[src/rtl/simeck_pkg.sv]
// Shared widths, state encoding and round function for the Simeck32/64 key scheduler.
package simeck_pkg;

  localparam int unsigned DATAW  = 16;
  localparam int unsigned ROUNDS = 32;
  localparam int unsigned KEYW   = 4 * DATAW;
  localparam int unsigned IDXW   = $clog2(ROUNDS);
  localparam int unsigned LFSRW  = 5;

  localparam logic [DATAW-1:0] C_BASE    = 16'hFFFC;
  localparam logic [LFSRW-1:0] LFSR_INIT = 5'b11111;

  localparam logic [2:0] S_IDLE   = 3'd0;
  localparam logic [2:0] S_EXPAND = 3'd1;
  localparam logic [2:0] S_LOAD   = 3'd2;
  localparam logic [2:0] S_ROUND  = 3'd3;
  localparam logic [2:0] S_DONE   = 3'd4;

  // Master key as presented on the bus, k0 in the LSBs.
  typedef struct packed {
    logic [DATAW-1:0] k3;
    logic [DATAW-1:0] k2;
    logic [DATAW-1:0] k1;
    logic [DATAW-1:0] k0;
  } key_t;

  // f(x) = (x & rol5(x)) ^ rol1(x)
  function automatic logic [DATAW-1:0] simeck_f(input logic [DATAW-1:0] x);
    logic [DATAW-1:0] r5;
    logic [DATAW-1:0] r1;
    r5 = {x[DATAW-6:0], x[DATAW-1:DATAW-5]};
    r1 = {x[DATAW-2:0], x[DATAW-1]};
    return (x & r5) ^ r1;
  endfunction

endpackage

[src/rtl/simeck_key_sched_if.sv]
// Request/round-key bus between the key source, the scheduler and the decrypt stage.
interface simeck_key_sched_if;
  import simeck_pkg::*;

  key_t             key_in;
  logic             start;
  logic             mode;
  logic             busy;
  logic             dctr;
  logic [DATAW-1:0] rkey;
  logic             rkey_valid;
  logic             done;

  modport master (
    output key_in, start, mode,
    input  busy, dctr, rkey, rkey_valid, done
  );

  modport slave (
    input  key_in, start, mode,
    output busy, dctr, rkey, rkey_valid, done
  );

endinterface

[src/rtl/simeck_zlfsr.sv]
// 5-bit Fibonacci LFSR s[i+5] = s[i+2] ^ s[i]; z is the oldest bit s[i].
module simeck_zlfsr
  import simeck_pkg::*;
(
  input  logic clk,
  input  logic reset,
  input  logic load,
  input  logic adv,
  output logic z
);

  logic [LFSRW-1:0] s;

  always_ff @(posedge clk or posedge reset) begin
    if (reset) begin
      s <= LFSR_INIT;
    end else if (load) begin
      s <= LFSR_INIT;
    end else if (adv) begin
      s <= {s[2] ^ s[0], s[LFSRW-1:1]};
    end
  end

  assign z = s[0];

endmodule

[src/rtl/simeck_key_sched.sv]
// Expands a Simeck32/64 master key into ROUNDS round keys, then plays them to the
// decrypt stage after a 2-cycle dctr load strobe, in forward or reverse order.
module simeck_key_sched
  import simeck_pkg::*;
(
  input  logic                 clk,
  input  logic                 reset,
  simeck_key_sched_if.slave    bus
);

  logic [2:0]       state;
  logic [2:0]       state_nxt;
  logic [IDXW-1:0]  idx;
  logic [DATAW-1:0] kreg;
  logic [DATAW-1:0] t0;
  logic [DATAW-1:0] t1;
  logic [DATAW-1:0] t2;
  logic             mode_q;
  logic             z;
  logic             accept_c;
  logic [DATAW-1:0] new_word_c;
  logic [IDXW-1:0]  rd_idx_c;
  logic [DATAW-1:0] rk_mem [ROUNDS];

  logic             busy_q,  busy_nxt;
  logic             dctr_q,  dctr_nxt;
  logic             rkv_q,   rkv_nxt;
  logic             done_q,  done_nxt;
  logic [DATAW-1:0] rkey_q,  rkey_nxt;

  // A start coinciding with the done pulse is refused; the next cycle is accepted.
  assign accept_c   = (state == S_IDLE) && bus.start && !done_q;
  assign new_word_c = kreg ^ simeck_f(t0) ^ (C_BASE ^ {{(DATAW-1){1'b0}}, z});
  assign rd_idx_c   = mode_q ? (IDXW'(ROUNDS - 1) - idx) : idx;

  simeck_zlfsr u_zlfsr (
    .clk   (clk),
    .reset (reset),
    .load  (accept_c),
    .adv   (state == S_EXPAND),
    .z     (z)
  );

  always_ff @(posedge clk or posedge reset) begin
    if (reset) begin
      state <= S_IDLE;
    end else begin
      state <= state_nxt;
    end
  end

  // Next state and next registered outputs.
  always_comb begin
    state_nxt = state;
    case (state)
      S_IDLE:   if (accept_c) state_nxt = S_EXPAND;
      S_EXPAND: if (idx == IDXW'(ROUNDS - 1)) state_nxt = S_LOAD;
      S_LOAD:   if (idx == IDXW'(1)) state_nxt = S_ROUND;
      S_ROUND:  if (idx == IDXW'(ROUNDS - 1)) state_nxt = S_DONE;
      S_DONE:   state_nxt = S_IDLE;
      default:  state_nxt = S_IDLE;
    endcase

    busy_nxt = (state_nxt != S_IDLE);
    dctr_nxt = (state == S_LOAD);
    rkv_nxt  = (state == S_ROUND);
    done_nxt = (state == S_DONE);
    rkey_nxt = (state == S_ROUND) ? rk_mem[rd_idx_c] : '0;
  end

  always_ff @(posedge clk or posedge reset) begin
    if (reset) begin
      busy_q <= 1'b0;
      dctr_q <= 1'b0;
      rkv_q  <= 1'b0;
      done_q <= 1'b0;
      rkey_q <= '0;
    end else begin
      busy_q <= busy_nxt;
      dctr_q <= dctr_nxt;
      rkv_q  <= rkv_nxt;
      done_q <= done_nxt;
      rkey_q <= rkey_nxt;
    end
  end

  // Key shift register, mode latch and shared phase index.
  always_ff @(posedge clk or posedge reset) begin
    if (reset) begin
      idx    <= '0;
      kreg   <= '0;
      t0     <= '0;
      t1     <= '0;
      t2     <= '0;
      mode_q <= 1'b0;
    end else begin
      case (state)
        S_IDLE: begin
          if (accept_c) begin
            kreg   <= bus.key_in.k0;
            t0     <= bus.key_in.k1;
            t1     <= bus.key_in.k2;
            t2     <= bus.key_in.k3;
            mode_q <= bus.mode;
            idx    <= '0;
          end
        end
        S_EXPAND: begin
          kreg <= t0;
          t0   <= t1;
          t1   <= t2;
          t2   <= new_word_c;
          idx  <= idx + IDXW'(1);
        end
        S_LOAD:  idx <= (idx == IDXW'(1)) ? '0 : idx + IDXW'(1);
        S_ROUND: idx <= idx + IDXW'(1);
        default: idx <= '0;
      endcase
    end
  end

  // Round-key buffer; contents are don't-care after reset.
  always_ff @(posedge clk) begin
    if (state == S_EXPAND) begin
      rk_mem[idx] <= kreg;
    end
  end

  assign bus.busy       = busy_q;
  assign bus.dctr       = dctr_q;
  assign bus.rkey       = rkey_q;
  assign bus.rkey_valid = rkv_q;
  assign bus.done       = done_q;

endmodule
[src/flat_wrapper.sv]
// flat-port wrapper written by rule: the top's interface ports become plain ports
module simeck_key_sched_flat import simeck_pkg::*;
  (clk, reset, bus_key_in, bus_start, bus_mode, bus_busy, bus_dctr, bus_rkey, bus_rkey_valid, bus_done);
  simeck_key_sched_if bus_i ();
  input  logic clk;
  input  logic reset;
  input wire logic [$bits(bus_i.key_in)-1:0] bus_key_in;
  input wire logic [$bits(bus_i.start)-1:0] bus_start;
  input wire logic [$bits(bus_i.mode)-1:0] bus_mode;
  output wire logic [$bits(bus_i.busy)-1:0] bus_busy;
  output wire logic [$bits(bus_i.dctr)-1:0] bus_dctr;
  output wire logic [$bits(bus_i.rkey)-1:0] bus_rkey;
  output wire logic [$bits(bus_i.rkey_valid)-1:0] bus_rkey_valid;
  output wire logic [$bits(bus_i.done)-1:0] bus_done;
  assign bus_i.key_in = bus_key_in;
  assign bus_i.start = bus_start;
  assign bus_i.mode = bus_mode;
  assign bus_busy = bus_i.busy;
  assign bus_dctr = bus_i.dctr;
  assign bus_rkey = bus_i.rkey;
  assign bus_rkey_valid = bus_i.rkey_valid;
  assign bus_done = bus_i.done;
  simeck_key_sched u_core (.clk(clk), .reset(reset), .bus(bus_i));
endmodule
[config.mk]
export PLATFORM = asap7
export DESIGN_NAME = simeck_key_sched_flat
export DESIGN_NICKNAME = d
export VERILOG_FILES = /design/src/rtl/simeck_pkg.sv /design/src/rtl/simeck_key_sched_if.sv /design/src/rtl/simeck_zlfsr.sv /design/src/rtl/simeck_key_sched.sv /design/src/flat_wrapper.sv
export SDC_FILE = /design/constraint.sdc
export NUM_CORES = 1
export LEC_CHECK = 0
export BUFFER_PORTS_ARGS = -buffer_cell BUFx2_ASAP7_75t_R
export CORE_MARGIN = 1
export CORE_UTILIZATION = 65
export CORNER = WC
export DETAILED_ROUTE_END_ITERATION = 7
export PLACE_DENSITY = 0.85
export REMOVE_ABC_BUFFERS = 1
export SYNTH_ARGS = -nofsm -noshare
export SYNTH_HDL_FRONTEND = slang
export SYNTH_HIERARCHICAL = 1
export SYNTH_MINIMUM_KEEP_SIZE = 0
export SYNTH_SLANG_ARGS = --single-unit
[constraint.sdc]
# times in ps, capacitances in fF
create_clock -name clk -period 1275 [get_ports clk]
set_clock_uncertainty 15 [all_clocks]
set_input_delay 127.5 -clock clk [delete_from_list [all_inputs] [get_ports clk]]
set_output_delay 127.5 -clock clk [all_outputs]
set_load 2 [all_outputs]
==> results of run 1 <==
==> flip-flops by register name, indices dropped and copies added (netlist names) <==
name	cells
u_core/rk_mem	512
u_core/bus.rkey	16
u_core/kreg	16
u_core/t0	16
u_core/t1	16
u_core/t2	16
u_core/idx	5
u_core/u_zlfsr/s	5
u_core/state	3
u_core/bus.busy	1
u_core/bus.dctr	1
u_core/bus.done	1
u_core/bus.rkey_valid	1
u_core/mode_q	1
==> worst max-delay path by stage <==
stage | cells after the start | from | to
CTS | 8 | u_core/idx[0] | u_core/rk_mem[10][5]
finish | 8 | u_core/idx[0] | u_core/rk_mem[10][3]
global route | 8 | u_core/idx[0] | u_core/rk_mem[10][4]
floorplan | 6 | u_core/idx[0] | u_core/rk_mem[13][10]
detailed placement | 8 | u_core/idx[0] | u_core/rk_mem[2][14]
global placement | 8 | u_core/idx[0] | u_core/rk_mem[10][5]
==> power by group through the flow <==
stage | logic (mW) | registers (mW) | clock network [mW]
2_1_floorplan | 1.13 | 1.08 | 0
3_5_place_dp | 1.41 | 1.02 | 0
6_report | 1.44 | 1.00 | 0.344
3_3_place_gp | 1.39 | 1.01 | 0
5_1_grt | 1.48 | 1.02 | 0.354
4_1_cts | 1.41 | 1.00 | 0.341
==> cells by family (layout without fill, tap and decap cells) <==
family                    Yosys count  count (layout)  synth area share, %
xor gates and xnor gates           40              40                 1.28
AOI/OAI and AO/OA                1355            1355                 30.7
and+or+nand+nor                  1346            1346                 23.6
buffers and inverters             513             357                 7.32
DFF                               610             610                 37.1
other                               2              98               0.0174
==> metal layers <==
layer,vias up,GRT usage (%),wire [um]
M7,-,0,0
M6,2,0,8
M5,12,2.83,324
M4,242,5.10,2010
M3,3263,31.1,5720
M2,19800,37.7,3880
M1,13100,-,-
==> worst max-delay path: stages, from the launching register on <==
cell         delay, ps
DFFASRHQNx1        142
BUFx2              150
BUFx6f             139
NAND2x2             44
NOR2x1              27
BUFx5               96
AND3x1              57
BUFx2               95
OA21x2              64
==> placed cells by master (no fill, tap or decap), types with 3 or more instances in the layout <==
master and n:
NOR2x1 52, AND3x1 218, NAND2x1 635, OR2x2 5, BUFx5 15, OR3x1 17
XNOR2x2 36, AO21x1 115, INVx3 7, AO22x1 33, TIEHIx1 98, BUFx6f 4
INVx5 4, AND4x1 6, AND2x2 379, OA33x2 27, INVx1 120, BUFx4f 5
OR4x1 24, BUFx16f 33, DFFHQNx1 512, OA21x2 203, AO21x2 6, BUFx10 5
OA211x2 202, BUFx3 9, AO32x1 140, AOI21x1 586, BUFx8 5, DFFASRHQNx1 98
AOI211x1 6, AOI22x1 24, XOR2x2 3, AO221x1 12, NAND2x2 8, BUFx2 142
==> area by class of cell <==
class	count	area (um2)	share of cell area (%)
Tie cell	98	4.29	0.837
Sequential cell	610	186	36.4
Clock inverter	11	1.18	0.231
Clock buffer	54	13.9	2.71
Inverter	127	6.02	1.18
Tap cell	256	7.46	1.46
Timing Repair Buffer	165	13.1	2.56
Multi-Input combinational cell	2741	279	54.6
==> timing repair <==
| item | CTS | global route |
|---|---|---|
| hold buffers | 1 | 0 |
| setup buffers | 0 | 0 |
| hold endpoints to repair | 1 | 0 |
==> stage by stage <==
| stage | hold WS [ps] | std cells | area (um2) |
|---|---|---|---|
| 2_1_floorplan | 60.8 | 3576 | 476 |
| 3_3_place_gp | 64.1 | 3996 | 497 |
| 3_5_place_dp | 63.6 | 3996 | 497 |
| 4_1_cts | 23.2 | 4062 | 512 |
| 5_1_grt | 23.3 | 4062 | 512 |
| 6_report | 25.8 | 4062 | 512 |
==> synth_stat cells, types with 2 or more instances <==
cell,count,area (um2)
DFFASRHQNx1,98,37.1
AOI21x1,586,68.4
BUFx3,87,7.61
INVx2,4,0.233
OA33x2,27,3.94
OR4x1,24,2.45
AO221x1,12,1.75
XNOR2x2,36,5.77
AO21x2,6,0.612
AND3x1,218,19.1
AOI22x1,24,3.50
OA21x2,203,20.7
NAND2x2,8,1.17
DFFHQNx1,512,149
AND2x2,379,33.2
BUFx2,276,20.1
AOI211x1,6,1.05
BUFx6f,12,1.75
AO21x1,115,10.1
OR2x2,5,0.437
INVx1,121,5.29
BUFx12f,2,0.525
TIEHIx1,2,0.0875
OR3x1,17,1.49
AND4x1,6,0.612
AO22x1,33,4.33
XOR2x2,3,0.481
NAND2x1,635,55.5
OA211x2,202,23.6
BUFx4f,8,0.933
NOR2x1,52,4.55
AO32x1,140,16.3
==> impl_results.md, run 1 <==
- Status: complete, but fails checks
- Violated checks: slew limit
- CP Capture Type: flop
- Place WS: 391 ps
- Power per Cell Area: 5440 nW/um2
- Final Slew Violations: 28
- Gp weighted congestion: about 0.61
- Reg2reg start: u_core/idx[0]
- Post-Syn Area: 503 um2
- Antenna Nets Post-Route: 0
- Initial Utilization: 65.8%
- CTS root buf: BUFx8
- Tightest Pin Transition: roughly 340 ps
- Seq/Total Area, Yosys: approximately 37%
- Util after Layout: 67.0%
- Drt first-iter violations: roughly 1,000
- First-pass GRT wire length: 17,800 um
- Slew margin rel.: -5.05%
- Vias: 36,400
- Int Power: 1.63 mW
- Ports: between 80 and 90
- Cells after synthesis: 3,866
- Final Hold Vio Count: 0
- Tot Pwr: 2.79 mW
- Peak supply drop: around 2400 uV
- Critical path startpoint category: flop
- Grt ovf: 0
- Die Width: 29.8 um
- Fin nets: 3,847
- Leak pwr: 5660 nW
- Critical path class: flop to flop
- Vert. Die Dim: 29.8 um
- Combinational power share: roughly 52%
- Number of library cell types mapped by synthesis: 39
- Overall routing resource usage: 15.7%
- Max_cap viols: 0
- Async S/R FF share, synth: 16.1%
- Yosys reg bits: 610
- Port Buf Inserts: just under 90
- Worst setup margin: between 300 and 400 ps
- Switching power total: about 1.1 mW
- TritonCTS buffer count: 36
- Clock Latency Late Sink: 140 ps
- Sw Share: 41.2%
- Post-route DRC: 0
- Routed vias/inst: 8.97
- Worst r2r path cells: 8
- Rows: 102
- H-tree depth: 2
- Vias in the first global route: 31,200
- CTS tree: done
- Drt pass-1 iters: 7
- Clock period minus worst slack: approximately 900 ps
- Post-CTS sizing: 0
- Peak Freq: 1.11 GHz
- DP HPWL: ~7700 um
- Maximum fanout along the worst path: 117
- RSZ-0062 raised after global routing: no
- Final setup violating endpoints: 0
- WL final: 11,900 um
- Worst flop-to-flop path endpoint: u_core/rk_mem[10][3]
- Routed len/inst: 2.94 um
- Largest net degree at the start of global routing: 118
- Core area: roughly 760 um2
- Clk pwr share: 12.3%
- Hold Crit Class: primary input to asynchronous set/reset pin
- Die area: 889 um2
- Diodes inserted: 0
- Setup tns final: 0 ps
- Fillers: between 3,000 and 4,000
- Share of cells above drive strength 1: 29.1%
- Sink Count: 610
- Area delta synth->final: 1.79%
- Longest Clk Path Bufs: 3
- Worst EP arrival: 990 ps
- Period utilization: 70.4%
- Ys Warns: 34
- Clock transition at path regs: 24 ps
- Most used flip-flop cell after synthesis: DFFHQNx1
- Syn_area_per_cell: 0.130 um2
- R2r setup slk: 378 ps
- Power share of the sequential group: 36.0%
- Worst path required time: 1368 ps
Power figures use the tool's default switching activity.
==> run 2, diff against run 1 <==
--- a/config.mk
+++ b/config.mk
@@ -7,10 +7,10 @@
 export LEC_CHECK = 0
 export BUFFER_PORTS_ARGS = -buffer_cell BUFx2_ASAP7_75t_R
 export CORE_MARGIN = 1
-export CORE_UTILIZATION = 65
+export CORE_UTILIZATION = 63
 export CORNER = WC
 export DETAILED_ROUTE_END_ITERATION = 7
-export PLACE_DENSITY = 0.85
+export PLACE_DENSITY = 0.82
 export REMOVE_ABC_BUFFERS = 1
 export SYNTH_ARGS = -nofsm -noshare
 export SYNTH_HDL_FRONTEND = slang
==> constraint.sdc (replaced) <==
# times in ps, capacitances in fF
create_clock -name clk -period 860 [get_ports clk]
set_clock_uncertainty 15 [all_clocks]
set_input_delay 86 -clock clk [delete_from_list [all_inputs] [get_ports clk]]
set_output_delay 86 -clock clk [all_outputs]
set_load 2 [all_outputs]
==> run 2 against run 1 <==
Against the previous run:
- the flow now finishes without violations
- sequential share of layout area is 0.55 points lower
- die area is 3.0% higher
- combinational power is 50% higher
- core utilization is 1.3 points lower
- first-iteration DRC count is 2.0% lower
- sequential power is 47% higher
- maximum frequency is 23% higher
- cell count is 2.6% higher
- critical path type unchanged
- critical endpoint is now u_core/bus.rkey[10]
==> impl_results.md, run 2 (synthesis results as in run 1) <==
- Status: finished, final reports clean
- Rows: 104 (+2.0%)
- Max_cap viols: 0 (unchanged)
- Final Slew Violations: 0 (-100%)
- WL final: 11,700 um (-1.7%)
- RSZ-0062 raised after global routing: no
- Power per Cell Area: 7950 nW/um2 (+46%)
- Clock period minus worst slack: 730 ps (-168 ps)
- Period utilization: 84.8% (+14 points)
- M4 Usage GRT: 3.80% (-1.3 points)
- Tightest Pin Transition: 283 ps (-53.1 ps)
- Sink Count: 610 (unchanged)
- CTS root buf: BUFx8
- Most frequent cells in the layout: 635 x NAND2x1, 586 x AOI21x1, 512 x DFFHQNx1
- CP delay by family, top: compound AO/OA/AOI/OAI gates
- Most flops, register: u_core/rk_mem
- Overall routing resource usage: 14.9% (-0.76 points)
- First-pass GRT wire length: 17,600 um (-1.3%)
- Share of cells above drive strength 1: 30.9% (+1.8 points)
- Reg2reg start: u_core/idx[0]
- Slew margin rel.: 11.6% (+17 points)
- Hold Crit Class: primary input to flop
- CTS tree: done
- Critical path class: flop to flop
- Commonest non-fill, non-tap cell in the layout: NAND2x1
- Routed len/inst: 2.81 um (-4.2%)
- M3 Use GR: 29.5% (-1.6 points)
- Slowest cell on crit path: DFFASRHQNx1
- Count of buffer and inverter cells on the critical path: 2 (-2)
- Final Hold Vio Count: 0 (unchanged)
- Drt first-iter violations: 1,002 (-2.0%)
- TritonCTS buffer count: 36 (unchanged)
- Die Width: 30.3 um (+1.5%)
- Gp weighted congestion: 0.595 (-1.9%)
- Initial Utilization: 63.5% (-2.3 points)
- Routed vias/inst: 8.79 (-2.0%)
- Critical path startpoint category: flop
- Setup tns final: 0 ps (unchanged)
- Worst hold slack: 11.4 ps (-14.4 ps)
- H-tree depth: 2 (unchanged)
- Peak supply drop: 4380 uV (+81%)
- Worst EP arrival: 830 ps (-159 ps)
- Fin nets: 3,948 (+2.6%)
- Worst path max stage delay: 166 ps (+16 ps)
- Area delta synth->final: 3.35%
- Grt ovf: 0 (unchanged)
- Leak pwr: 5790 nW (+2.2%)
- Crit path from: u_core/idx[0]
- Worst path required time: 961 ps (-407 ps)
- Antenna Nets Post-Route: 0 (unchanged)
- Maximum fanout along the worst path: 75 (-36%)
- Post-CTS sizing: 0 (unchanged)
- Peak Freq: 1.37 GHz (+23%)
- CP Capture Type: flop
- Diodes inserted: 0 (unchanged)
- Vias in the first global route: 31,300 (+0.13%)
- Hold Path Origin: bus_start
- Core area: 792 um2 (+3.5%)
- Vias: 36,600 (+0.53%)
- GR Util M2: 37.3% (-0.37 points)
- Drt pass-1 iters: 4 (-3)
- GRT Max-Usage Layer: M2
- DP HPWL: 7520 um (-1.8%)
- Clock transition at path regs: 25 ps (about the same)
- Final setup violating endpoints: 0 (unchanged)
- CP Cell Sequence: INVx13 -> BUFx6f -> AOI21x1 -> AO32x1 -> OA21x2 -> OR4x1 -> AO221x1
- Die area: 915 um2 (+3.0%)
- Largest net degree at the start of global routing: 92 (-22%)
- Clock Latency Late Sink: 135 ps (-5 ps)
- Post-route DRC: 0 (unchanged)
- Vert. Die Dim: 30.3 um (+1.5%)
- Ports: 88 (unchanged)
- Longest Clk Path Bufs: 3 (unchanged)
- Port Buf Inserts: 87 (unchanged)
- Post-Layout Cell Count: 4,167 (+2.6%)
- Max reg flops: 512 (unchanged)
- DP Cell Count: 4,037 (+1.0%)
run 2: cell count changes in the layout (fill, tap and decap cells not counted), moves of 3 or more:
cell and change:
BUFx4f +3, BUFx5 -7, BUFx3 +24, INVx3 -4, BUFx10 -4, BUFx6f +5
BUFx2 +84
run 2: worst paths after layout:
kind | endpoint | slack, ps | cells after the start
worst min register to register | u_core/t0[13] | 60 | 1
worst max-delay path | u_core/bus.rkey[10] | 130 | 7
max in group asynchronous | u_core/t2[5] | 593 | 4
worst max register to register | u_core/bus.rkey[10] | 130 | 7
worst min-delay path | u_core/idx[2] | 11 | 3
min in group asynchronous | u_core/u_zlfsr/s[0] | 21 | 4
run 2: cell type report:
type / count / area [um2]
sequential: 610 / 186
timing repair buffer: 266 / 20.9
inverter: 127 / 6.02
tap: 261 / 7.61
clock inverter: 5 / 0.627
clock buffer: 59 / 14.3
fill: 4034 / 272
tie: 98 / 4.29
multi-input combinational: 2741 / 279
run 2: what timing repair did:
action | 4_1_cts | 5_1_grt
hold buffers | 66 | 0
hold endpoints to repair | 115 | 0
setup buffers | 0 | 0
run 2: stage by stage:
stage / worst slack [ps] / util [%] / area, um2 / power (mW)
floorplan: -3275 / - / 476 / 3.21
global placement: 168 / 63.2 / 500 / 3.58
detailed placement: 166 / 63.2 / 500 / 3.61
CTS: 159 / 65.7 / 520 / 4.10
global route: 131 / 65.7 / 520 / 4.24
finish: 130 / 65.7 / 520 / 4.13
run 2: tightest hold or removal path, stage by stage:
cell,delay (ps)
BUFx2,28
NAND2x1,19
OA211x2,49
run 2: routing by layer:
metal  routed length, um  vias up
M7                     1        -
M5                   242        6
M2                  3970    20000
M1                     -    13300
M4                  1900      169
M3                  5600     3076
M6                     5        2
run 2: power by group:
part	switching, mW	total (mW)	internal, mW
clock network	0.233	0.503	0.271
registers	0.288	1.47	1.18
logic	1.17	2.16	0.982
==> run 3, diff against run 2 <==
==> constraint.sdc (replaced) <==
# times in ps, capacitances in fF
create_clock -name clk -period 740 [get_ports clk]
set_clock_uncertainty 15 [all_clocks]
set_input_delay 74 -clock clk [delete_from_list [all_inputs] [get_ports clk]]
set_output_delay 74 -clock clk [all_outputs]
set_load 2 [all_outputs]
==> run 3 against run 2 <==
Against the previous run:
- clock power up 15%
- global-route usage barely moved
- worst hold slack lost 7.3 ps
- combinational power rose by 17%
- core utilization grew 0.33 points
- maximum frequency up 11%
- sequential share of layout area fell by 0.18 points
- total power grew 16%
- sequential cell count unchanged
- first-iteration DRC count grew 20%
==> impl_results.md, run 3 (synthesis results as in run 1) <==
- Commonest non-fill, non-tap cell in the layout: NAND2x1
- Core area: 792 um2 (unchanged)
- Ports: 88 (unchanged)
- Tightest Pin Transition: 292 ps (+8.87 ps)
- Final Hold Vio Count: 0 (unchanged)
- Tot Pwr: 4.81 mW (+16%)
- WL final: 11,700 um (-0.13%)
- Worst hold slack: 4.12 ps (-7.31 ps)
- Die Width: 30.3 um (unchanged)
- Grt ovf: 0 (unchanged)
- Clock period minus worst slack: 658 ps (-71.2 ps)
- Hold Crit Class: primary input to flop
- Peak Freq: 1.52 GHz (+11%)
- Worst setup margin: 81.6 ps (-48.8 ps)
- Post-Layout Cell Count: 4,198 (+0.74%)
- Fin nets: 3,977 (+0.73%)
- Leak pwr: 5840 nW (+0.85%)
- Vert. Die Dim: 30.3 um (unchanged)
- Initial Utilization: 63.5% (unchanged)
- Worst path required time: 835 ps (-126 ps)
- Antenna Nets Post-Route: 0 (unchanged)
- Max_cap viols: 0 (unchanged)
- CTS tree: done
- First-pass GRT wire length: 17,700 um (+0.46%)
- RSZ-0062 raised after global routing: no
- Slew margin rel.: 8.78% (-2.8 points)
- Most frequent cells in the layout: 635 x NAND2x1, 586 x AOI21x1, 512 x DFFHQNx1
- Final Slew Violations: 0 (unchanged)
- Sink Count: 610 (unchanged)
- Most flops, register: u_core/rk_mem
- Status: finished, final reports clean
- Drt first-iter violations: 1,204 (+20%)
- Longest Clk Path Bufs: 3 (unchanged)
- Slowest cell on crit path: DFFASRHQNx1
- Post-route DRC: 0 (unchanged)
- Largest net degree at the start of global routing: 102 (+11%)
- Final setup violating endpoints: 0 (unchanged)
- DP Cell Count: 4,052 (+0.37%)
- Die area: 915 um2 (unchanged)
- Max reg flops: 512 (unchanged)
- Gp weighted congestion: 0.605 (+1.6%)
- Share of cells above drive strength 1: 31.5% (+0.54 points)
- Area delta synth->final: 3.87%
- CP Cell Sequence: INVx2 -> OR3x2 -> INVx5 -> AND2x2 -> BUFx2 -> NAND2x2 -> NAND2x1 -> OA21x2
- CTS root buf: BUFx8
- Worst path max stage delay: 129 ps (-37 ps)
- Critical path class: flop to flop
- Clock Latency Late Sink: 141 ps (+7 ps)
- Rows: 104 (unchanged)
- Clock transition at path regs: 23 ps (-2 ps)
- Routed len/inst: 2.79 um (-0.87%)
- Maximum fanout along the worst path: 18 (-76%)
- Peak supply drop: 4610 uV (+5.2%)
- H-tree depth: 2 (unchanged)
- DP HPWL: 7560 um (+0.53%)
- Power per Cell Area: 9210 nW/um2 (+16%)
- Post-CTS sizing: 0 (unchanged)
- CP Capture Type: flop
- Hold_buf cts: 78 (+18%)
- Period utilization: 89.0% (+4.1 points)
- Drt pass-1 iters: 4 (unchanged)
- Vias in the first global route: 31,600 (+1.2%)
- Setup bufs post-CTS: 0 (unchanged)
- Port Buf Inserts: 87 (unchanged)
- Critical path startpoint category: flop
- Routed vias/inst: 8.72 (-0.75%)
- Overall routing resource usage: 14.9% (about the same)
- Diodes inserted: 0 (unchanged)
- Worst EP arrival: 753 ps (-77 ps)
- Place WS: 101 ps (-64.5 ps)
- Vias: 36,600 (-0.016%)
- TritonCTS buffer count: 36 (unchanged)
==> run 3: stage by stage <==
step	setup TNS [ps]	utilization (%)	cell area (um2)
2_1_floorplan	-1393630	-	476
3_3_place_gp	0	63.4	502
3_5_place_dp	0	63.4	502
4_1_cts	0	66.0	522
5_1_grt	0	66.0	522
6_report	0	66.0	522
==> run 3: worst max-delay path, delay by kind of cell, from the launching register on <==
kind,cells,cell delay (ps)
buf+inv,3,148
flops,1,129
compound gates,1,38
simple gates,4,287
==> run 3: path summary, 6_finish.rpt <==
path,depth (start not counted),slack [ps],start,to
setup / recovery,8,82,u_core/state[2],u_core/rk_mem[17][14]
hold / removal,3,4,bus_mode,u_core/mode_q
setup reg to reg,8,82,u_core/state[2],u_core/rk_mem[17][14]
hold reg to reg,1,64,u_core/rk_mem[4][1],u_core/rk_mem[4][1]
max in group asynchronous,5,502,reset,u_core/kreg[14]
min in group asynchronous,4,11,reset,u_core/bus.busy
==> run 3: power breakdown <==
| group | switching [mW] | internal, mW | total (mW) |
|---|---|---|---|
| clock network | 0.279 | 0.300 | 0.580 |
| registers | 0.326 | 1.37 | 1.70 |
| logic | 1.38 | 1.15 | 2.53 |
| total | 1.98 | 2.83 | 4.81 |
==> run 3: layer usage <==
metal / global-route usage (%) / routed length [um] / vias up
M5: 2.29 / 243 / 4
M1: - / - / 13400
M4: 3.88 / 1870 / 165
M2: 36.6 / 3920 / 20100
M3: 29.9 / 5670 / 2947
M7: 0 / 0 / -
M6: 0 / 5 / 0
==> run 3: layout make-up <==
type                       count  area (um2)
timing repair buffer         295        23.5
multi-input combinational   2741         279
sequential                   610         186
inverter                     127        6.02
clock inverter                10        1.52
fill                        3920         269
clock buffer                  56        13.4
tie                           98        4.29
tap                          261        7.61
